Note: the PDK is modified. The flow below ran on IHP SG13G2 with a modified .lib file, in which the cells' delays, pin capacitances and power were randomly rescaled. The results are therefore not those of the original IHP SG13G2. The other PDK files (.lef, .gds, wire RC) are unchanged.

[src/rtl/hamming_stream_encoder.sv]
// Streaming systematic Hamming encoder with a one-deep output register and single-bit fault injection.
// Define HAMMING_SECDED_EN to append an overall parity bit (extended SECDED code).
module hamming_stream_encoder #(
    parameter int unsigned DATA_W = 4,
    parameter int unsigned CNT_W  = 16,
    // Smallest P with 2^P >= DATA_W+P+1, for the legal range 1..57
    localparam int unsigned P = (DATA_W <= 1)  ? 2 :
                                (DATA_W <= 4)  ? 3 :
                                (DATA_W <= 11) ? 4 :
                                (DATA_W <= 26) ? 5 : 6,
`ifdef HAMMING_SECDED_EN
    localparam int unsigned CODE_W = DATA_W + P + 1,
`else
    localparam int unsigned CODE_W = DATA_W + P,
`endif
    localparam int unsigned INJ_W = $clog2(CODE_W)
) (
    input  logic              clk,
    input  logic              rst_n,
    input  logic              s_valid,
    output logic              s_ready,
    input  logic [DATA_W-1:0] s_data,
    output logic              m_valid,
    input  logic              m_ready,
    output logic [CODE_W-1:0] m_code,
    input  logic              inj_valid,
    input  logic [INJ_W-1:0]  inj_pos,
    output logic              inj_pending,
    output logic [CNT_W-1:0]  word_cnt
);

    logic              m_valid_q;
    logic [CODE_W-1:0] m_code_q;
    logic              inj_pending_q;
    logic [INJ_W-1:0]  inj_pos_q;
    logic [CNT_W-1:0]  word_cnt_q;

    logic              accept;
    logic              deliver;
    logic [P-1:0]      parity;
    logic [CODE_W-1:0] code_raw;
    logic [CODE_W-1:0] flip_mask;

    // Walks Hamming positions 3,5,6,7,9,... skipping powers of two; a data bit feeds
    // parity i when its position has bit i set.
    function automatic logic [P-1:0] calc_parity(input logic [DATA_W-1:0] d);
        logic [P-1:0] p;
        int unsigned  pos;
        p   = '0;
        pos = 2;
        for (int unsigned k = 0; k < DATA_W; k++) begin
            pos = pos + 1;
            if ((pos & (pos - 1)) == 0) pos = pos + 1;
            for (int unsigned i = 0; i < P; i++) begin
                if (pos[i]) p[i] = p[i] ^ d[k];
            end
        end
        return p;
    endfunction

    assign s_ready = !m_valid_q || m_ready;
    assign accept  = s_valid && s_ready;
    assign deliver = m_valid_q && m_ready;

    always_comb begin
        parity = calc_parity(s_data);
`ifdef HAMMING_SECDED_EN
        code_raw = {^{parity, s_data}, parity, s_data};
`else
        code_raw = {parity, s_data};
`endif
    end

    // Out-of-range positions match no bit, so the request is consumed without effect.
    always_comb begin
        flip_mask = '0;
        for (int unsigned i = 0; i < CODE_W; i++) begin
            flip_mask[i] = inj_pending_q && (inj_pos_q == INJ_W'(i));
        end
    end

    always_ff @(posedge clk or negedge rst_n) begin
        if (!rst_n) begin
            m_valid_q <= 1'b0;
            m_code_q  <= '0;
        end else if (accept) begin
            m_valid_q <= 1'b1;
            m_code_q  <= code_raw ^ flip_mask;
        end else if (m_ready) begin
            m_valid_q <= 1'b0;
        end
    end

    // A request arriving with an accepted word arms for the next word, so it wins over the clear.
    always_ff @(posedge clk or negedge rst_n) begin
        if (!rst_n) begin
            inj_pending_q <= 1'b0;
            inj_pos_q     <= '0;
        end else if (inj_valid) begin
            inj_pending_q <= 1'b1;
            inj_pos_q     <= inj_pos;
        end else if (accept) begin
            inj_pending_q <= 1'b0;
        end
    end

    always_ff @(posedge clk or negedge rst_n) begin
        if (!rst_n) begin
            word_cnt_q <= '0;
        end else if (deliver) begin
            word_cnt_q <= word_cnt_q + CNT_W'(1);
        end
    end

    assign m_valid     = m_valid_q;
    assign m_code      = m_code_q;
    assign inj_pending = inj_pending_q;
    assign word_cnt    = word_cnt_q;

endmodule
[config.mk]
export PLATFORM = ihp-sg13g2
export DESIGN_NAME = hamming_stream_encoder
export DESIGN_NICKNAME = d
export VERILOG_FILES = /design/src/rtl/hamming_stream_encoder.sv
export SDC_FILE = /design/constraint.sdc
export NUM_CORES = 1
export LEC_CHECK = 0
export ABC_AREA = 1
export BUFFER_PORTS_ARGS = -buffer_cell sg13g2_buf_2
export CAP_MARGIN = 10
export CELL_PAD_IN_SITES_DETAIL_PLACEMENT = 1
export CELL_PAD_IN_SITES_GLOBAL_PLACEMENT = 1
export CORE_MARGIN = 35
export CORE_UTILIZATION = 42
export DETAILED_ROUTE_END_ITERATION = 10
export LIB_FILES = /design/modified/sg13g2_stdcell_typ_1p20V_25C.lib
export PLACE_DENSITY = 0.81
export SYNTH_ARGS = -nofsm -noshare
export SYNTH_HDL_FRONTEND = slang
export SYNTH_SLANG_ARGS = --single-unit
[constraint.sdc]
create_clock -name clk -period 2.55 [get_ports clk]
set_input_delay 0 -clock clk [delete_from_list [all_inputs] [get_ports clk]]
set_output_delay 0 -clock clk [all_outputs]
set_load 0.01 [all_outputs]
[ihp-sg13g2_excerpts/config.mk]
# Excerpt of ihp-sg13g2/config.mk
# A value set with ?= is a default, which the design's own settings replace.
export DONT_USE_CELLS += \
sg13g2_lgcp_1 \
sg13g2_sighold \
sg13g2_slgcp_1 \
sg13g2_dfrbp_2
export MIN_ROUTING_LAYER    ?= Metal2
export MAX_ROUTING_LAYER    ?= Metal5
[ihp-sg13g2_excerpts/tech.lef]
# Excerpt of ihp-sg13g2/lef/sg13g2_tech.lef
LAYER Metal2
  TYPE ROUTING ;
  DIRECTION VERTICAL ;
  PITCH 0.48 ;
  WIDTH 0.20 ;
END Metal2
LAYER Metal3
  TYPE ROUTING ;
  DIRECTION HORIZONTAL ;
  PITCH 0.42 ;
  WIDTH 0.20 ;
END Metal3
LAYER Metal4
  TYPE ROUTING ;
  DIRECTION VERTICAL ;
  PITCH 0.48 ;
  WIDTH 0.20 ;
END Metal4
LAYER Metal5
  TYPE ROUTING ;
  DIRECTION HORIZONTAL ;
  PITCH 0.42 ;
  WIDTH 0.20 ;
END Metal5
# Excerpt of ihp-sg13g2/lef/sg13g2_stdcell.lef
SITE CoreSite
  CLASS CORE ;
  SIZE 0.48 BY 3.78 ;
END CoreSite
[ihp-sg13g2_excerpts/setRC.tcl]
# Excerpt of ihp-sg13g2/setRC.tcl
# Resistance in kohm and capacitance in pF, per um of wire. Final timing uses extracted values instead.
set_layer_rc -layer Metal2 -resistance 2.53519E-03 -capacitance 1.69121E-04
set_layer_rc -layer Metal3 -resistance 1.54329E-03 -capacitance 1.82832E-04
set_layer_rc -layer Metal4 -resistance 6.31424E-04 -capacitance 1.66454E-04
set_layer_rc -layer Metal5 -resistance 6.84051E-04 -capacitance 8.57431E-05
set_wire_rc -signal -resistance 2.07259E-03 -capacitance 1.73072E-04
set_wire_rc -clock -resistance 2.48603E-03 -capacitance 1.44812E-04
[ihp-sg13g2_excerpts/modified/cells.lib]
/* modified .lib: these are not the original PDK's values */
/* Excerpt of the modified library that the flow read. Cells: for some kinds of gate, the type with
   the most instances after synthesis of run 1. Some cells of the worst setup path after layout of
   run 1 are included. Some of that path's arcs have their delay table, with only the index points
   near the path's slews and loads. The other tables are samples, cut to their first index points.
   Everything else is left out. */
/* /design/modified/sg13g2_stdcell_typ_1p20V_25C.lib (modified) */
library (sg13g2_stdcell_typ_1p20V_25C) {
  delay_model : table_lookup;
  capacitive_load_unit (1,pf);
  leakage_power_unit : "1pW";
  time_unit : "1ns";
  voltage_unit : "1V";
  nom_voltage : 1.2;
  power_lut_template (POWER_7x7ds1) {
    variable_1 : input_transition_time;
    variable_2 : total_output_net_capacitance;
  }
  lu_table_template (TIMING_DELAY_7x7ds1) {
    variable_1 : input_net_transition;
    variable_2 : total_output_net_capacitance;
  }
  power_lut_template (passive_POWER_7x1ds1) {
    variable_1 : input_transition_time;
  }
  cell (sg13g2_a21oi_1) {
    area : 9.072;
    cell_leakage_power : 78.9891;
    pin (Y) {
      direction : "output";
      function : "!((A1*A2)+B1)";
      max_capacitance : 0.3;
      timing () {
        related_pin : "A1";
        timing_sense : negative_unate;
        timing_type : combinational;
        cell_fall (TIMING_DELAY_7x7ds1) {
          index_1 ("0.0966, 0.174");
          index_2 ("0.001, 0.0234");
          values ( \
            "0.0624557, 0.160421", \
            "0.0790483, 0.194045" \
          );
        }
      }
      internal_power () {
        related_pin : "B1";
        rise_power (POWER_7x7ds1) {
          index_1 ("0.0186, 0.0966");
          index_2 ("0.001, 0.0234, 0.039");
          values ( \
            "0.00383632, 0.00460174, 0.00453113", \
            "0.00373463, 0.00417602, 0.00425818" \
          );
        }
      }
    }
    pin (A1) {
      direction : "input";
      capacitance : 0.00259197;
      rise_capacitance : 0.00256789;
      fall_capacitance : 0.00261605;
    }
    pin (A2) {
      direction : "input";
      capacitance : 0.00262256;
      rise_capacitance : 0.00266241;
      fall_capacitance : 0.00258272;
    }
    pin (B1) {
      direction : "input";
      capacitance : 0.00247533;
      rise_capacitance : 0.00253597;
      fall_capacitance : 0.0024147;
    }
  }
  cell (sg13g2_and2_1) {
    area : 9.072;
    cell_leakage_power : 85.3182;
    pin (X) {
      direction : "output";
      function : "(A*B)";
      max_capacitance : 0.3;
      timing () {
        related_pin : "A";
        timing_sense : positive_unate;
        timing_type : combinational;
        cell_rise (TIMING_DELAY_7x7ds1) {
          index_1 ("0.0186, 0.0966, 0.174");
          index_2 ("0.001, 0.0234, 0.039");
          values ( \
            "0.0888387, 0.18101, 0.239572", \
            "0.131973, 0.225448, 0.283908", \
            "0.160279, 0.254861, 0.313624" \
          );
        }
      }
    }
    pin (A) {
      direction : "input";
      capacitance : 0.00226288;
      rise_capacitance : 0.00226449;
      fall_capacitance : 0.00226126;
    }
    pin (B) {
      direction : "input";
      capacitance : 0.00225715;
      rise_capacitance : 0.00230465;
      fall_capacitance : 0.00220964;
    }
  }
  cell (sg13g2_buf_1) {
    area : 7.2576;
    cell_leakage_power : 75.0156;
    pin (X) {
      direction : "output";
      function : "A";
      max_capacitance : 0.3;
      timing () {
        related_pin : "A";
        timing_sense : positive_unate;
        timing_type : combinational;
        cell_rise (TIMING_DELAY_7x7ds1) {
          index_1 ("0.0186, 0.0966");
          index_2 ("0.001, 0.0234");
          values ( \
            "0.0825035, 0.191423", \
            "0.137737, 0.247718" \
          );
        }
      }
    }
    pin (A) {
      direction : "input";
      capacitance : 0.00190125;
      rise_capacitance : 0.00192589;
      fall_capacitance : 0.0018766;
    }
  }
  cell (sg13g2_dfrbpq_1) {
    area : 48.9888;
    cell_leakage_power : 530.937;
    pin (Q) {
      direction : "output";
      function : "IQ";
      max_capacitance : 0.3;
      timing () {
        related_pin : "CLK";
        timing_sense : non_unate;
        timing_type : rising_edge;
        cell_rise (TIMING_DELAY_7x7ds1) {
          index_1 ("0.0186, 0.0966, 0.174");
          index_2 ("0.0234, 0.039");
          values ( \
            "0.265867, 0.317846", \
            "0.311642, 0.363761", \
            "0.3423, 0.394405" \
          );
        }
      }
    }
    pin (CLK) {
      direction : "input";
      capacitance : 0.00238192;
      rise_capacitance : 0.00255364;
      fall_capacitance : 0.00218159;
      internal_power () {
        rise_power (passive_POWER_7x1ds1) {
          index_1 ("0.0186, 0.0966");
          values ( \
            "0.0115991, 0.0111935" \
          );
        }
      }
    }
    pin (D) {
      direction : "input";
      capacitance : 0.00122087;
      rise_capacitance : 0.0012122;
      fall_capacitance : 0.00122956;
    }
    pin (RESET_B) {
      direction : "input";
      capacitance : 0.00437453;
      rise_capacitance : 0.00438307;
      fall_capacitance : 0.00436741;
    }
    ff (IQ,IQN) {
      clear : "RESET_B'";
      clocked_on : "CLK";
      next_state : "D";
    }
  }
  cell (sg13g2_inv_1) {
    area : 5.4432;
    cell_leakage_power : 32.1316;
    pin (Y) {
      direction : "output";
      function : "!(A)";
      max_capacitance : 0.3;
      timing () {
        related_pin : "A";
        timing_sense : negative_unate;
        timing_type : combinational;
        cell_rise (TIMING_DELAY_7x7ds1) {
          index_1 ("0.0186, 0.0966, 0.174");
          index_2 ("0.001, 0.0234, 0.039");
          values ( \
            "0.0302301, 0.124798, 0.188361", \
            "0.0585551, 0.187247, 0.253343", \
            "0.0727052, 0.236714, 0.310518" \
          );
        }
      }
    }
    pin (A) {
      direction : "input";
      capacitance : 0.0030395;
      rise_capacitance : 0.00309435;
      fall_capacitance : 0.00298465;
    }
  }
  cell (sg13g2_mux2_1) {
    area : 18.144;
    cell_leakage_power : 120.706;
    pin (X) {
      direction : "output";
      function : "(!S*A0)+(S*A1)";
      max_capacitance : 0.3;
      timing () {
        related_pin : "A0";
        timing_sense : positive_unate;
        timing_type : combinational;
        cell_rise (TIMING_DELAY_7x7ds1) {
          index_1 ("0.0186, 0.0966");
          index_2 ("0.001, 0.0234, 0.039");
          values ( \
            "0.0964255, 0.182619, 0.236797", \
            "0.13977, 0.226369, 0.280665" \
          );
        }
      }
    }
    pin (A0) {
      direction : "input";
      capacitance : 0.00236347;
      rise_capacitance : 0.00239956;
      fall_capacitance : 0.00232737;
    }
    pin (A1) {
      direction : "input";
      capacitance : 0.00245192;
      rise_capacitance : 0.00248787;
      fall_capacitance : 0.00241597;
    }
    pin (S) {
      direction : "input";
      capacitance : 0.00429276;
      rise_capacitance : 0.0043321;
      fall_capacitance : 0.00425343;
    }
  }
  cell (sg13g2_nand2_2) {
    area : 10.8864;
    cell_leakage_power : 81.9035;
    pin (Y) {
      direction : "output";
      function : "!(A*B)";
      max_capacitance : 0.6;
      timing () {
        related_pin : "A";
        timing_sense : negative_unate;
        timing_type : combinational;
        cell_fall (TIMING_DELAY_7x7ds1) {
          index_1 ("0.0966, 0.174, 0.3294");
          index_2 ("0.001, 0.0468, 0.078");
          values ( \
            "0.0778627, 0.271816, 0.379506", \
            "0.096735, 0.329349, 0.443645", \
            "0.122137, 0.419867, 0.55348" \
          );
        }
      }
    }
    pin (A) {
      direction : "input";
      capacitance : 0.00726911;
      rise_capacitance : 0.00738949;
      fall_capacitance : 0.00714874;
    }
    pin (B) {
      direction : "input";
      capacitance : 0.00742707;
      rise_capacitance : 0.007738;
      fall_capacitance : 0.00711613;
    }
  }
  cell (sg13g2_nor2_1) {
    area : 7.2576;
    cell_leakage_power : 58.0465;
    pin (Y) {
      direction : "output";
      function : "!(A+B)";
      max_capacitance : 0.3;
    }
    pin (A) {
      direction : "input";
      capacitance : 0.003588;
      rise_capacitance : 0.00355437;
      fall_capacitance : 0.00362163;
    }
    pin (B) {
      direction : "input";
      capacitance : 0.00344449;
      rise_capacitance : 0.00353147;
      fall_capacitance : 0.0033575;
    }
  }
  cell (sg13g2_nor2_2) {
    area : 10.8864;
    pin (Y) {
      direction : "output";
      function : "!(A+B)";
      max_capacitance : 0.3;
      timing () {
        related_pin : "B";
        timing_sense : negative_unate;
        timing_type : combinational;
        cell_rise (TIMING_DELAY_7x7ds1) {
          index_1 ("0.0966, 0.174, 0.3294");
          index_2 ("0.001, 0.0234");
          values ( \
            "0.0619019, 0.15989", \
            "0.0745752, 0.193936", \
            "0.0921509, 0.245996" \
          );
        }
      }
    }
    pin (A) {
      direction : "input";
      capacitance : 0.00684792;
      rise_capacitance : 0.00679397;
      fall_capacitance : 0.00690187;
    }
    pin (B) {
      direction : "input";
      capacitance : 0.0066131;
      rise_capacitance : 0.00678632;
      fall_capacitance : 0.00643986;
    }
  }
  cell (sg13g2_nor3_2) {
    area : 16.3296;
    pin (Y) {
      direction : "output";
      function : "!(A+B+C)";
      max_capacitance : 0.6;
      timing () {
        related_pin : "C";
        timing_sense : negative_unate;
        timing_type : combinational;
        cell_rise (TIMING_DELAY_7x7ds1) {
          index_1 ("0.0966, 0.174");
          index_2 ("0.001, 0.0468");
          values ( \
            "0.0834329, 0.339407", \
            "0.100549, 0.376138" \
          );
        }
      }
    }
    pin (A) {
      direction : "input";
      capacitance : 0.00679643;
      rise_capacitance : 0.00671881;
      fall_capacitance : 0.00687405;
    }
    pin (B) {
      direction : "input";
      capacitance : 0.00678712;
      rise_capacitance : 0.00678518;
      fall_capacitance : 0.00678906;
    }
    pin (C) {
      direction : "input";
      capacitance : 0.00657478;
      rise_capacitance : 0.00677692;
      fall_capacitance : 0.00637264;
    }
  }
  cell (sg13g2_o21ai_1) {
    area : 9.072;
    cell_leakage_power : 68.3856;
    pin (Y) {
      direction : "output";
      function : "!((A1+A2)*B1)";
      max_capacitance : 0.3;
      timing () {
        related_pin : "A1";
        timing_sense : negative_unate;
        timing_type : combinational;
        cell_rise (TIMING_DELAY_7x7ds1) {
          index_1 ("0.0186, 0.0966, 0.174");
          index_2 ("0.001, 0.0234");
          values ( \
            "0.0735256, 0.24599", \
            "0.104883, 0.281635", \
            "0.125272, 0.312142" \
          );
        }
      }
    }
    pin (A1) {
      direction : "input";
      capacitance : 0.0028321;
      rise_capacitance : 0.00290991;
      fall_capacitance : 0.00275429;
    }
    pin (A2) {
      direction : "input";
      capacitance : 0.0028061;
      rise_capacitance : 0.00296313;
      fall_capacitance : 0.00264907;
    }
    pin (B1) {
      direction : "input";
      capacitance : 0.00269609;
      rise_capacitance : 0.00277168;
      fall_capacitance : 0.0026205;
    }
  }
  cell (sg13g2_xnor2_1) {
    area : 14.5152;
    cell_leakage_power : 99.3312;
    pin (Y) {
      direction : "output";
      function : "!(A^B)";
      max_capacitance : 0.3;
      timing () {
        related_pin : "A";
        timing_sense : non_unate;
        timing_type : combinational;
        cell_rise (TIMING_DELAY_7x7ds1) {
          index_1 ("0.0186, 0.0966, 0.174");
          index_2 ("0.001, 0.0234, 0.039");
          values ( \
            "0.0669072, 0.22929, 0.339907", \
            "0.100783, 0.268857, 0.379921", \
            "0.121828, 0.303031, 0.415055" \
          );
        }
      }
      internal_power () {
        related_pin : "B";
        rise_power (POWER_7x7ds1) {
          index_1 ("0.0186, 0.0966");
          index_2 ("0.001, 0.0234");
          values ( \
            "0.00739783, 0.00736709", \
            "0.00708425, 0.00723086" \
          );
        }
      }
    }
    pin (A) {
      direction : "input";
      capacitance : 0.00719589;
      rise_capacitance : 0.00723837;
      fall_capacitance : 0.00715341;
    }
    pin (B) {
      direction : "input";
      capacitance : 0.00651304;
      rise_capacitance : 0.0065403;
      fall_capacitance : 0.00648577;
    }
  }
}
Results with the modified .lib:
Word-level counts from Yosys, hierarchy flattened
Index checks and enable logic that the tools add are counted.
Widths: inputs -> output; s select.
{"block": "totals", "elab_cells": 37, "output_inout_bits": 26, "reg_bits": 28}
{"block": "op_classes", "bitwise": 7, "n_eq_ne": 6, "muxes": 4, "reduce_logical": 14, "addsub": 1}
{"cell": "$add 16x1->16 const B", "n": 1}
{"cell": "$eq 3x3->1 const B", "n": 3}
{"cell": "$logic_and 1x1->1", "n": 9}
{"cell": "$xor 7x7->7", "n": 1}
{"cell": "$eq 3x2->1 const B", "n": 2}
{"cell": "$xor 1x1->1", "n": 6}
{"cell": "$mux 1", "n": 4}
{"cell": "$reduce_bool 2->1", "n": 2}
{"cell": "$eq 3x1->1 const B", "n": 1}
{"cell": "$logic_not 3->1", "n": 1}
{"cell": "$logic_not 1->1", "n": 1}
{"cell": "$logic_or 1x1->1", "n": 1}

Longest topological paths before layout
Gate-level depths: netlist of run 1.
{"block": "logic_depth", "ltp_word": 5, "depth_mapped": 10, "mapped_depth_nobuf": 10}

Worst setup path after synthesis of run 1
OpenSTA, ideal clock, no wires.
{"block": "synth_path", "path_kind": "flip-flop to flip-flop", "startpoint": "register word_cnt_q[0] (netlist: word_cnt[0])", "endpoint": "register word_cnt_q[15] (netlist: word_cnt[15])", "path_buffers": 0, "path_stages_with_launch": 10, "arrival_ns": 1.786, "setup_ns": 0.146, "required_ns": 2.404, "path_slack_ns": 0.618, "path_cell_list": "dfrbpq_1 nand2_2 nor4_2 nand2_2 nor4_2 nand2_2 nor4_2 nand2_2 nor3_2 nor2_1"}
{"block": "synth_via", "elab_chain_cells": 1}
{"item": "start: declaration", "line_no": "36", "text": "logic [CNT_W-1:0] word_cnt_q;"}
{"item": "start signal: assignment", "line_no": "111", "text": "word_cnt_q <= word_cnt_q + CNT_W'(1);"}
{"item": "$add 16x1->16", "line_no": "111"}
No other way between the ends.
A chain may end at the register's enable or synchronous reset.

Worst setup path after layout of run 1
Same ends and word-level chain as after synthesis.

The excerpt's cells in the synthesized netlist of run 1
{"cell": "dfrbpq_1", "n": 28, "total_area_um2": 1371.7}
{"cell": "inv_1", "n": 21, "total_area_um2": 114.3}
{"cell": "xnor2_1", "n": 20, "total_area_um2": 290.3}
{"cell": "a21oi_1", "n": 17, "total_area_um2": 154.2}
{"cell": "nor2_1", "n": 15, "total_area_um2": 108.9}
{"cell": "nand2_2", "n": 5, "total_area_um2": 54.4}
{"cell": "nor3_2", "n": 2, "total_area_um2": 32.7}
{"cell": "buf_1", "n": 2, "total_area_um2": 14.5}
{"cell": "mux2_1", "n": 1, "total_area_um2": 18.1}
{"cell": "nor2_2", "n": 1, "total_area_um2": 10.9}
{"cell": "and2_1", "n": 1, "total_area_um2": 9.1}
{"cell": "o21ai_1", "n": 1, "total_area_um2": 9.1}
{"cell": "other types (8)", "n": 21, "total_area_um2": 237.7}
{"cell": "all cells", "n": 135, "total_area_um2": 2425.9}

Cell delays on the worst setup path of the routed design of run 1
With extracted wires. A load is pins plus wire; the timer also models wire resistance, so a delay can differ from the table's value at that load.
{"block": "layout_launch", "path_kind": "flip-flop to flip-flop", "launch_clk_at_ns": 0.3346}
{"cell": "dfrbpq_1", "arc": "CLK -> Q", "edge_in_out": "rise -> rise", "input_wire_delay_ns": 0.0000, "input_slew_ns": 0.0782, "fanout": 5, "output_load_pF": 0.0284, "cell_delay_ns": 0.3174}
{"cell": "nand2_2", "arc": "A -> Y", "edge_in_out": "rise -> fall", "input_wire_delay_ns": 0.0003, "input_slew_ns": 0.1451, "fanout": 2, "output_load_pF": 0.0114, "cell_delay_ns": 0.1392}
{"cell": "nor4_2", "arc": "D -> Y", "edge_in_out": "fall -> rise", "input_wire_delay_ns": 0.0001, "input_slew_ns": 0.1025, "fanout": 3, "output_load_pF": 0.0210, "cell_delay_ns": 0.2520}
{"cell": "nand2_2", "arc": "A -> Y", "edge_in_out": "rise -> fall", "input_wire_delay_ns": 0.0002, "input_slew_ns": 0.2770, "fanout": 2, "output_load_pF": 0.0174, "cell_delay_ns": 0.2122}
{"cell": "nor4_2", "arc": "D -> Y", "edge_in_out": "fall -> rise", "input_wire_delay_ns": 0.0001, "input_slew_ns": 0.1623, "fanout": 3, "output_load_pF": 0.0209, "cell_delay_ns": 0.2716}
{"cell": "nand2_2", "arc": "A -> Y", "edge_in_out": "rise -> fall", "input_wire_delay_ns": 0.0002, "input_slew_ns": 0.2830, "fanout": 3, "output_load_pF": 0.0227, "cell_delay_ns": 0.2462}
{"cell": "nor2_2", "arc": "B -> Y", "edge_in_out": "fall -> rise", "input_wire_delay_ns": 0.0002, "input_slew_ns": 0.1933, "fanout": 2, "output_load_pF": 0.0151, "cell_delay_ns": 0.1548}
{"cell": "nand2_2", "arc": "A -> Y", "edge_in_out": "rise -> fall", "input_wire_delay_ns": 0.0001, "input_slew_ns": 0.1275, "fanout": 2, "output_load_pF": 0.0145, "cell_delay_ns": 0.1469}
{"cell": "nor3_2", "arc": "C -> Y", "edge_in_out": "fall -> rise", "input_wire_delay_ns": 0.0002, "input_slew_ns": 0.1114, "fanout": 3, "output_load_pF": 0.0115, "cell_delay_ns": 0.1461}
{"cell": "a21oi_1", "arc": "A1 -> Y", "edge_in_out": "rise -> fall", "input_wire_delay_ns": 0.0002, "input_slew_ns": 0.1386, "fanout": 1, "output_load_pF": 0.0053, "cell_delay_ns": 0.0922}
{"cell": "nor2_1", "arc": "A -> Y", "edge_in_out": "fall -> rise", "input_wire_delay_ns": 0.0000, "input_slew_ns": 0.0630, "fanout": 1, "output_load_pF": 0.0036, "cell_delay_ns": 0.0850}
{"block": "layout_capture", "arrival_ns": 2.4000, "required_ns": 2.7395, "path_slack_ns": 0.3395}

Results with the modified .lib:
==> impl_metrics.env, run 1 <==
export IMPL_fanout_violations=0
export IMPL_most_common_cell_after_layout_fill_and_taps_aside="sg13g2_buf_2"
export IMPL_setup_reg_to_reg_worst_slack_ns=0.34
export IMPL_mappedNetlistArea_um2=2430
export IMPL_post_route_drc_count=0
export IMPL_placer_congestion=0.510
export IMPL_regToRegStartpoint="word_cnt[0]"
export IMPL_maxSlewViolCount=0
export IMPL_post_drt_wl_per_cell_um=26.4
export IMPL_ctsLongestPathBuffers=2
export IMPL_worst_setup_hold_path_clk_slew_ns=0.08
export IMPL_synth_top_cell_area_share=0.565
export IMPL_number_of_global_route_vias_before_repair=1104
export IMPL_status="finished clean"
export IMPL_cap_violations=0
export IMPL_summed_negative_setup_slack_over_all_endpoints_ns=0
export IMPL_syn2layout_area_growth_pct=24.5
export IMPL_grt_start_max_net_pins=9
export IMPL_worst_slew_margin_rel=0.853
export IMPL_worstMarginPinSlew_ns=0.369
export IMPL_setup_failing_eps_final=0
export IMPL_utilization_after_layout=0.554
export IMPL_cts_made_buffers=5
export IMPL_fp_dieArea_um2=21300
export IMPL_io_buffers=37
export IMPL_overflow_left_after_global_routing=0
export IMPL_synth_avg_cell_area_um2=18.0
export IMPL_floorplan_tapcells=0
export IMPL_worst_hold_path_type="in -> async"
export IMPL_ys_ff_latch=28
export IMPL_worst_setup_path_type="reg -> reg"
export IMPL_grt_setup_unrepaired="false"
export IMPL_timing_final_hold_violations=0
export IMPL_synth_lib_cells_used_distinct=20
export IMPL_r2r_cells=10
export IMPL_ys_warnings_count=1
export IMPL_worst_case_vdd_ir_drop_uv=5660
export IMPL_finalWirelength_um=5010
export IMPL_antennaDiodeCount=0
export IMPL_detail_route_iter0_violations=19
export IMPL_crit_arrival_ns=2.40
export IMPL_worstReg2RegEnd="word_cnt[15]"
export IMPL_antenna_found_initial=0
export IMPL_area_of_the_multi_input_gates_um2=900
export IMPL_initial_utilization=0.445
export IMPL_synth_seq_area_share=0.565
export IMPL_crit_path_max_fanout=5
export IMPL_die_h_um=146
export IMPL_cts_tree="built"
export IMPL_layout_nets=204
export IMPL_global_route_usage_total=0.0320
export IMPL_clk_latency_ns=0.33
export IMPL_synth_area_top_cells="sg13g2_dfrbpq_1 (57%), sg13g2_xnor2_1 (12%), sg13g2_a21oi_1 (6.4%)"
export IMPL_clock_tree_root_cell="sg13g2_buf_4"
export IMPL_detailed_place_hpwl_um=4250
export IMPL_finalClockSkew_ns=0.00755
export IMPL_crit_path_required_time_ns=2.74
export IMPL_grt_first_pass_wirelength_um=7540
export IMPL_cts_sinks=28
export IMPL_htree_levels=2
export IMPL_power_density_nw_per_um2=387
export IMPL_drt_antenna_violating_nets=0
export IMPL_seqCellArea_um2=1370
export IMPL_start_kind="register"
export IMPL_drt_pre_antenna_iters=2
export IMPL_layout_drive_gt1_share=0.295
export IMPL_core_rowCount=19
export IMPL_fin_crit_sh=0.867
export IMPL_nFillCells=363
export IMPL_post_cts_resized_instances=0
export IMPL_core_area_um2=5450
export IMPL_mostFrequentLayoutCells="sg13g2_buf_2 (37), sg13g2_dfrbpq_1 (28), sg13g2_inv_1 (21), sg13g2_xnor2_1 (20), sg13g2_a21oi_1 (17)"
export IMPL_endpoint_kind="register"
export IMPL_route_detailed_vias_per_inst=5.21
export IMPL_synthesis_nets=147
export IMPL_post_synthesis_cell_count=135
export IMPL_total_leakage_power_uw=0.107
export IMPL_ioPinCount=38
export IMPL_yosysTopAreaCell="sg13g2_dfrbpq_1"
export IMPL_finalCriticalPeriod_ns=2.21
export IMPL_vias=989
export IMPL_max_clock_freq_mhz=452
export IMPL_fp_dieW_um=146
-- worst max-delay path by stage --
stage	from	endpoint	slack [ns]	depth (start not counted)
final	word_cnt[0]	word_cnt[15]	0.34	10
after global routing	word_cnt[0]	word_cnt[15]	0.16	10
after CTS	word_cnt[0]	word_cnt[15]	0.33	10
after detailed placement	word_cnt[0]	word_cnt[15]	0.39	10
after global placement	word_cnt[0]	word_cnt[13]	0.55	8
after floorplan	word_cnt[0]	word_cnt[15]	0.62	9
-- power by group --
| group | switching, uW | internal [uW] |
|---|---|---|
| Sequential | 44.5 | 712 |
| Clock | 77.4 | 102 |
| Combinational | 109 | 123 |
| Total | 231 | 937 |
-- through the flow --
| step | std cells | setup WS, ns | area, um^2 | power, uW | hold slack (ns) |
|---|---|---|---|---|---|
| floorplan | 135 | 0.618 | 2430 | 874 | 0.108 |
| global route | 190 | 0.156 | 3020 | 1220 | 0.00176 |
| detailed placement | 175 | 0.390 | 2780 | 997 | 0.232 |
| CTS | 189 | 0.332 | 3000 | 1190 | 0.000838 |
| finish | 190 | 0.340 | 3020 | 1170 | 0.0166 |
| global placement | 175 | 0.545 | 2780 | 986 | 0.230 |
-- cell usage after synthesis, drive strengths merged --
cell type and instances:
nand4 3, buf 2, xnor2 20, o21ai 1, inv 24, mux2 1, a21oi 17, nor4 3
dfrbpq 28, nor2 16, and2 1, xor2 2, nand2 8, nor3 8, nand3 1
-- layout make-up --
cell class                      count  share of cell area
Multi-Input combinational cell     81               0.298
Inverter                           24              0.0463
Timing Repair Buffer               52               0.177
Sequential cell                    28               0.454
Clock buffer                        5              0.0240
-- kinds of logic (layout without fill, tap and decap cells) --
kind of cell | after synthesis | in the layout | synth area share
AND/OR/NAND/NOR | 40 | 40 | 0.165
flip-flops | 28 | 28 | 0.565
buffers and inverters | 26 | 81 | 0.0636
XOR/XNOR | 22 | 22 | 0.132
AO/OA/AOI/OAI | 18 | 18 | 0.0673
multiplexers | 1 | 1 | 0.00748
-- flip-flops by register name, indices dropped and copies added, names as in the netlist --
| signal | count |
|---|---|
| inj_pending | 1 |
| m_valid | 1 |
| m_code | 7 |
| inj_pos_q | 3 |
| word_cnt | 16 |
-- metal layers --
| layer | vias to the layer above | global-route usage | wire length, um |
|---|---|---|---|
| Metal3 | 0 | 0.0536 | 2180 |
| Metal4 | 0 | 0 | 0 |
| Metal2 | 425 | 0.0767 | 2840 |
| Metal5 | - | 0 | 0 |
| Metal1 | 564 | - | - |
-- worst max-delay path, cell delays in order (launching register included) --
cell	delay (ns)
sg13g2_dfrbpq_1	0.32
sg13g2_nand2_2	0.14
sg13g2_nor4_2	0.25
sg13g2_nand2_2	0.21
sg13g2_nor4_2	0.27
sg13g2_nand2_2	0.25
sg13g2_nor2_2	0.15
sg13g2_nand2_2	0.15
sg13g2_nor3_2	0.15
sg13g2_a21oi_1	0.09
sg13g2_nor2_1	0.09
-- what timing repair did --
action	4_1_cts	5_1_grt
hold endpoints to repair	6	1
hold buffers	9	1
setup buffers	0	0
Note: power is estimated with default switching activity, not from simulation.
==> run 2: changes to the inputs <==
Settings changed: ABC_CLOCK_PERIOD_IN_PS set to 2700, CORE_UTILIZATION 42 to 45, PLACE_DENSITY 0.81 to 0.86.
Clock period 2.55 ns to 2.7 ns, I/O delays scaled along.
Results with the modified .lib:
==> run 2 against run 1 <==
Net effect:
- wire length up 4.3%
- setup slack improved by 0.23 ns
- first-iteration DRC count rose by 95%
- cell count increased by 1.6%
- largest cell class unchanged
- critical path depth fell by 2
==> impl_metrics.env, run 2 (synthesis gave the netlist of run 1 again) <==
export IMPL_status="finished clean"
export IMPL_finalClockSkew_ns=0.00548
export IMPL_detailed_place_hpwl_um=4240
export IMPL_timing_hold_worst_start="m_ready"
export IMPL_cts_sinks=28
export IMPL_fin_crit_sh=0.788
export IMPL_crit_path_max_fanout=5
export IMPL_crit_path_required_time_ns=2.89
export IMPL_utilization_after_layout=0.618
export IMPL_number_of_global_route_vias_before_repair=1095
export IMPL_layout_nets=207
export IMPL_regToRegStartpoint="word_cnt[0]"
export IMPL_core_rowCount=18
export IMPL_finalWirelength_um=5230
export IMPL_finish_instance_area_um2=3070
export IMPL_grt_first_pass_wirelength_um=7700
export IMPL_vias=1026
export IMPL_clk_latency_ns=0.34
export IMPL_detail_route_iter0_violations=37
export IMPL_worstMarginPinSlew_ns=0.322
export IMPL_worst_hold_path_endpoint="word_cnt[0]"
export IMPL_r2r_cells=8
export IMPL_total_leakage_power_uw=0.0842
export IMPL_post_cts_setup_buffers=0
export IMPL_max_clock_freq_mhz=470
export IMPL_floorplan_tapcells=0
export IMPL_ctsLongestPathBuffers=2
export IMPL_worst_hold_path_num_cells=3
export IMPL_mostFrequentLayoutCells="sg13g2_buf_2 (37), sg13g2_dfrbpq_1 (28), sg13g2_inv_1 (21), sg13g2_xnor2_1 (20), sg13g2_a21oi_1 (17)"
export IMPL_setup_failing_eps_final=0
export IMPL_core_area_um2=4960
export IMPL_global_route_usage_total=0.0354
export IMPL_crit_arrival_ns=2.32
export IMPL_post_drt_wl_per_cell_um=27.1
export IMPL_drt_antenna_violating_nets=0
export IMPL_finalCriticalPeriod_ns=2.13
export IMPL_fp_dieArea_um2=20600
export IMPL_timing_final_hold_violations=0
export IMPL_largest_register_ffs=16
export IMPL_initial_utilization=0.489
export IMPL_numPlacedInstances=175
export IMPL_htree_levels=2
export IMPL_drt_pre_antenna_iters=3
export IMPL_nFillCells=317
export IMPL_post_cts_resized_instances=0
export IMPL_cap_violations=0
export IMPL_clock_tree_root_cell="sg13g2_buf_4"
export IMPL_fp_dieW_um=143
export IMPL_worst_case_vdd_ir_drop_uv=3150
export IMPL_worst_setup_hold_path_clk_slew_ns=0.08
export IMPL_worst_slew_margin_rel=0.872
export IMPL_power_density_nw_per_um2=363
export IMPL_grt_setup_unrepaired="false"
export IMPL_cts_tree="built"
export IMPL_syn2layout_area_growth_pct=26.5
export IMPL_route_detailed_vias_per_inst=5.32
export IMPL_endpoint_kind="register"
export IMPL_worst_hold_path_type="in -> reg"
export IMPL_layout_drive_gt1_share=0.290
export IMPL_antennaDiodeCount=0
export IMPL_die_h_um=143
export IMPL_antenna_found_initial=0
export IMPL_worstReg2RegEnd="word_cnt[13]"
export IMPL_placer_congestion=0.514
export IMPL_post_route_drc_count=0
export IMPL_final_instance_count_excl_fill=193
export IMPL_start_kind="register"
export IMPL_summed_negative_setup_slack_over_all_endpoints_ns=0
export IMPL_most_common_cell_after_layout_fill_and_taps_aside="sg13g2_buf_2"
export IMPL_ioPinCount=38
export IMPL_overflow_left_after_global_routing=0
export IMPL_io_buffers=37
export IMPL_maxSlewViolCount=0
export IMPL_fanout_violations=0
export IMPL_grt_start_max_net_pins=9
export IMPL_cts_made_buffers=5
export IMPL_worst_setup_path_type="reg -> reg"
export IMPL_placement_cell_area_um2=2780
export IMPL_setup_reg_to_reg_worst_slack_ns=0.57
run 2: worst max path at each step:
stage               slack (ns)        start  cells after the start            to
floorplan                 0.77  word_cnt[0]                      9  word_cnt[15]
global placement          0.70  word_cnt[0]                      9  word_cnt[15]
detailed placement        0.60  word_cnt[0]                     10  word_cnt[15]
CTS                       0.55  word_cnt[0]                      8  word_cnt[13]
global route              0.36  word_cnt[0]                      8  word_cnt[13]
finish                    0.57  word_cnt[0]                      8  word_cnt[13]
run 2: timing repair:
item / in CTS / in global routing
endpoints found under the setup margin: 0 / 0
hold endpoints to repair: 12 / 1
hold buffers: 12 / 1
run 2: metrics by stage:
step / hold slack (ns) / setup WS (ns) / power, uW
final: 0.124 / 0.573 / 1110
after floorplan: 0.108 / 0.768 / 825
after global placement: 0.231 / 0.702 / 932
after CTS: 0.00296 / 0.552 / 1120
after global routing: 0.119 / 0.365 / 1160
after detailed placement: 0.246 / 0.598 / 943
run 2: power breakdown:
part           total [uW]  internal (uW)  switching (uW)
logic                 226            120             106
registers             717            672            44.4
clock network         170           96.5            74.0
total                1110            888             225
run 2: layer usage:
layer / global-route usage / routed length (um) / vias up
Metal1: - / - / 571
Metal3: 0.0552 / 2140 / 4
Metal5: 0 / 0 / -
Metal2: 0.0902 / 3060 / 451
Metal4: 0 / 19 / 0
run 2: area by class of cell:
type | count | area, um^2 | area share
inverters | 24 | 140 | 0.0455
clock buffers | 5 | 72.6 | 0.0237
flip-flops and latches | 28 | 1370 | 0.447
repair buffers | 55 | 584 | 0.190
multi-input cells | 81 | 900 | 0.293
run 2: worst max-delay path, stage by stage, from the launching register on:
cell	delay [ns]
sg13g2_dfrbpq_1	0.32
sg13g2_nand2_2	0.14
sg13g2_nor4_2	0.22
sg13g2_nand2_2	0.18
sg13g2_nor4_2	0.25
sg13g2_nand2_2	0.23
sg13g2_nor4_2	0.25
sg13g2_nand2_2	0.20
sg13g2_xnor2_1	0.17
==> run 3: changes to the inputs <==
Settings changed: ABC_AREA 1 to 0, ABC_CLOCK_PERIOD_IN_PS 2700 to 1850, CORE_UTILIZATION 45 to 38, PLACE_DENSITY 0.86 to 0.77.
Clock period 2.7 ns to 1.85 ns, I/O delays scaled along.
Results with the modified .lib:
==> run 3 against run 2 <==
Net effect:
- synthesized area decreased by 6.2%
- worst hold slack lost 0.095 ns
- first-iteration DRC count down 43%
- fmax is 23% higher
- wire length shrank 6.0%
- design area fell by 5.9%
- clock skew rose by 0.0050 ns
==> impl_metrics.env, run 3 <==
export IMPL_ys_warnings_count=1
export IMPL_most_common_cell_after_layout_fill_and_taps_aside="sg13g2_buf_2"
export IMPL_maxSlewViolCount=0
export IMPL_overflow_left_after_global_routing=0
export IMPL_drt_antenna_violating_nets=0
export IMPL_layout_drive_gt1_share=0.272
export IMPL_start_kind="register"
export IMPL_post_drt_wl_per_cell_um=29.1
export IMPL_synth_area_top_cells="sg13g2_dfrbpq_1 (60%), sg13g2_xnor2_1 (12%), sg13g2_xor2_1 (5.7%)"
export IMPL_post_route_drc_count=0
export IMPL_ys_ff_latch=28
export IMPL_ioPinCount=38
export IMPL_clk_latency_ns=0.33
export IMPL_yosysTopAreaCell="sg13g2_dfrbpq_1"
export IMPL_fp_dieArea_um2=21700
export IMPL_fp_dieW_um=147
export IMPL_cell_with_the_most_instances_after_synthesis="sg13g2_dfrbpq_1"
export IMPL_global_route_usage_total=0.0303
export IMPL_initial_utilization=0.410
export IMPL_cap_violations=0
export IMPL_vias=909
export IMPL_route_detailed_vias_per_inst=5.38
export IMPL_post_synthesis_cell_count=111
export IMPL_core_area_um2=5550
export IMPL_worst_case_vdd_ir_drop_uv=4710
export IMPL_cts_made_buffers=5
export IMPL_critical_path_slowest_cell="sg13g2_nor4_2"
export IMPL_synth_seq_area_share=0.603
export IMPL_crit_path_max_fanout=4
export IMPL_antenna_found_initial=0
export IMPL_syn2layout_area_growth_pct=26.9
export IMPL_worst_setup_path_type="reg -> reg"
export IMPL_worst_hold_path_num_cells=3
export IMPL_cell_chain_of_the_critical_path="nand4_1 > buf_2 > nor4_2 > nand3_1 > xnor2_1"
export IMPL_area_of_the_multi_input_gates_um2=880
export IMPL_timing_final_hold_violations=0
export IMPL_grt_setup_unrepaired="false"
export IMPL_max_clock_freq_mhz=577
export IMPL_endpoint_kind="register"
export IMPL_total_leakage_power_uw=0.118
export IMPL_detailed_place_hpwl_um=3960
export IMPL_drt_metal2_wl_um=2750
export IMPL_die_h_um=147
export IMPL_finalClockSkew_ns=0.0105
export IMPL_critical_path_cell_count=5
export IMPL_nFillCells=366
export IMPL_wl_metal4_um=5
export IMPL_finalCriticalPeriod_ns=1.73
export IMPL_worst_hold_path_type="in -> reg"
export IMPL_crit_arrival_ns=1.92
export IMPL_ctsLongestPathBuffers=2
export IMPL_synth_top_cell_area_share=0.603
export IMPL_synth_lib_cells_used_distinct=17
export IMPL_critPathTopFamily="simple AND/OR/NAND/NOR gates"
export IMPL_synthesis_nets=123
export IMPL_worst_slew_margin_rel=0.862
export IMPL_layout_nets=183
export IMPL_worst_setup_hold_path_clk_slew_ns=0.08
export IMPL_dr_wl_metal3_um=2160
export IMPL_synth_top_cells_by_count="sg13g2_dfrbpq_1 (28), sg13g2_xnor2_1 (19), sg13g2_nand2_1 (15)"
export IMPL_status="finished clean"
export IMPL_cts_tree="built"
export IMPL_number_of_global_route_vias_before_repair=942
export IMPL_total_power_uw=1550
export IMPL_placer_congestion=0.513
export IMPL_worstPathBufferInverterCount=1
export IMPL_setup_failing_eps_final=0
export IMPL_fanout_violations=0
export IMPL_setup_reg_to_reg_worst_slack_ns=0.12
export IMPL_summed_negative_setup_slack_over_all_endpoints_ns=0
export IMPL_io_buffers=37
export IMPL_mappedNetlistArea_um2=2280
export IMPL_grt_first_pass_wirelength_um=7000
export IMPL_delay_of_the_slowest_critical_path_stage_ns=0.34
export IMPL_fin_worst_hold_slack_ns=0.0292
export IMPL_r2r_cells=5
export IMPL_mostFrequentLayoutCells="sg13g2_buf_2 (40), sg13g2_dfrbpq_1 (28), sg13g2_xnor2_1 (19), sg13g2_nand2_1 (15), sg13g2_nand3_1 (11)"
export IMPL_power_density_nw_per_um2=538
export IMPL_post_cts_resized_instances=0
export IMPL_clock_tree_root_cell="sg13g2_buf_4"
export IMPL_crit_path_required_time_ns=2.04
export IMPL_seqCellArea_um2=1370
export IMPL_synth_avg_cell_area_um2=20.5
export IMPL_fin_crit_sh=0.937
export IMPL_worstMarginPinSlew_ns=0.346
export IMPL_detail_route_iter0_violations=21
export IMPL_utilization_after_layout=0.520
export IMPL_drt_pre_antenna_iters=3
export IMPL_place_worst_setup_slack_ns=0.0313
export IMPL_cts_sinks=28
export IMPL_finalWirelength_um=4920
export IMPL_finalWorstSetupSlack_ns=0.117
export IMPL_antennaDiodeCount=0
export IMPL_grt_start_max_net_pins=9
export IMPL_core_rowCount=19
export IMPL_htree_levels=2
export IMPL_yosys_most_used_dff="sg13g2_dfrbpq_1"
export IMPL_floorplan_tapcells=0
export IMPL_largest_register_ffs=16
run 3: cell count changes after synthesis, moves of 8 or more:
cell and change:
sg13g2_o21ai_1 +8, sg13g2_nor2_1 -13, sg13g2_inv_1 -18, sg13g2_a21oi_1 -17, sg13g2_nand3_1 +10, sg13g2_nand2_1 +12
run 3: power by group:
| group | switching, uW | total [uW] | internal [uW] |
|---|---|---|---|
| logic | 117 | 264 | 147 |
| registers | 64.7 | 1040 | 979 |
| clock network | 105 | 246 | 141 |
run 3: final cells by class:
type,count,share of cell area
Sequential cell,28,0.475
Multi-Input combinational cell,79,0.305
Timing Repair Buffer,54,0.189
Clock buffer,5,0.0251
Inverter,3,0.00566
run 3: final timing paths:
| kind | startpoint | to |
|---|---|---|
| max reg2reg | word_cnt[0] | word_cnt[14] |
| min | s_data[3] | m_code[3] |
| max in group asynchronous | rst_n | word_cnt[8] |
| min in group asynchronous | rst_n | m_code[3] |
| min reg2reg | word_cnt[15] | word_cnt[15] |
| max | word_cnt[0] | word_cnt[14] |
run 3: cell families after synthesis:
family | share of synthesized area
buffers and inverters | 0.0104
multiplexers | 0.00797
flip-flops | 0.603
AND/OR/NAND/NOR | 0.159
AO/OA/AOI/OAI | 0.0415
XOR/XNOR | 0.179
run 3: worst register-to-register path: cells and delay by family, from the launching register on:
kind                   cells  stage delay, ns
AND/OR/NAND/NOR            3            0.88
flip-flops                 1            0.30
XOR/XNOR                   1            0.18
buffers and inverters      1            0.23
run 3: what timing repair did:
action	4_1_cts	5_1_grt
setup buffers	0	2
hold endpoints to repair	10	1
endpoints found under the setup margin	0	5
hold buffers	8	1
run 3: metrics by stage:
stage,cell area (um^2),std cells
2_1_floorplan,2280,111
3_3_place_gp,2650,153
3_5_place_dp,2650,153
4_1_cts,2850,166
5_1_grt,2890,169
6_report,2890,169
run 3: metal layers:
layer   part of all wire  global-route usage  vias to the layer above
Metal2              0.56              0.0737                      392
Metal3              0.44              0.0501                        2
Metal5                 0                   0                        -
Metal1                 -                   -                      515
Metal4            0.0010                   0                        0
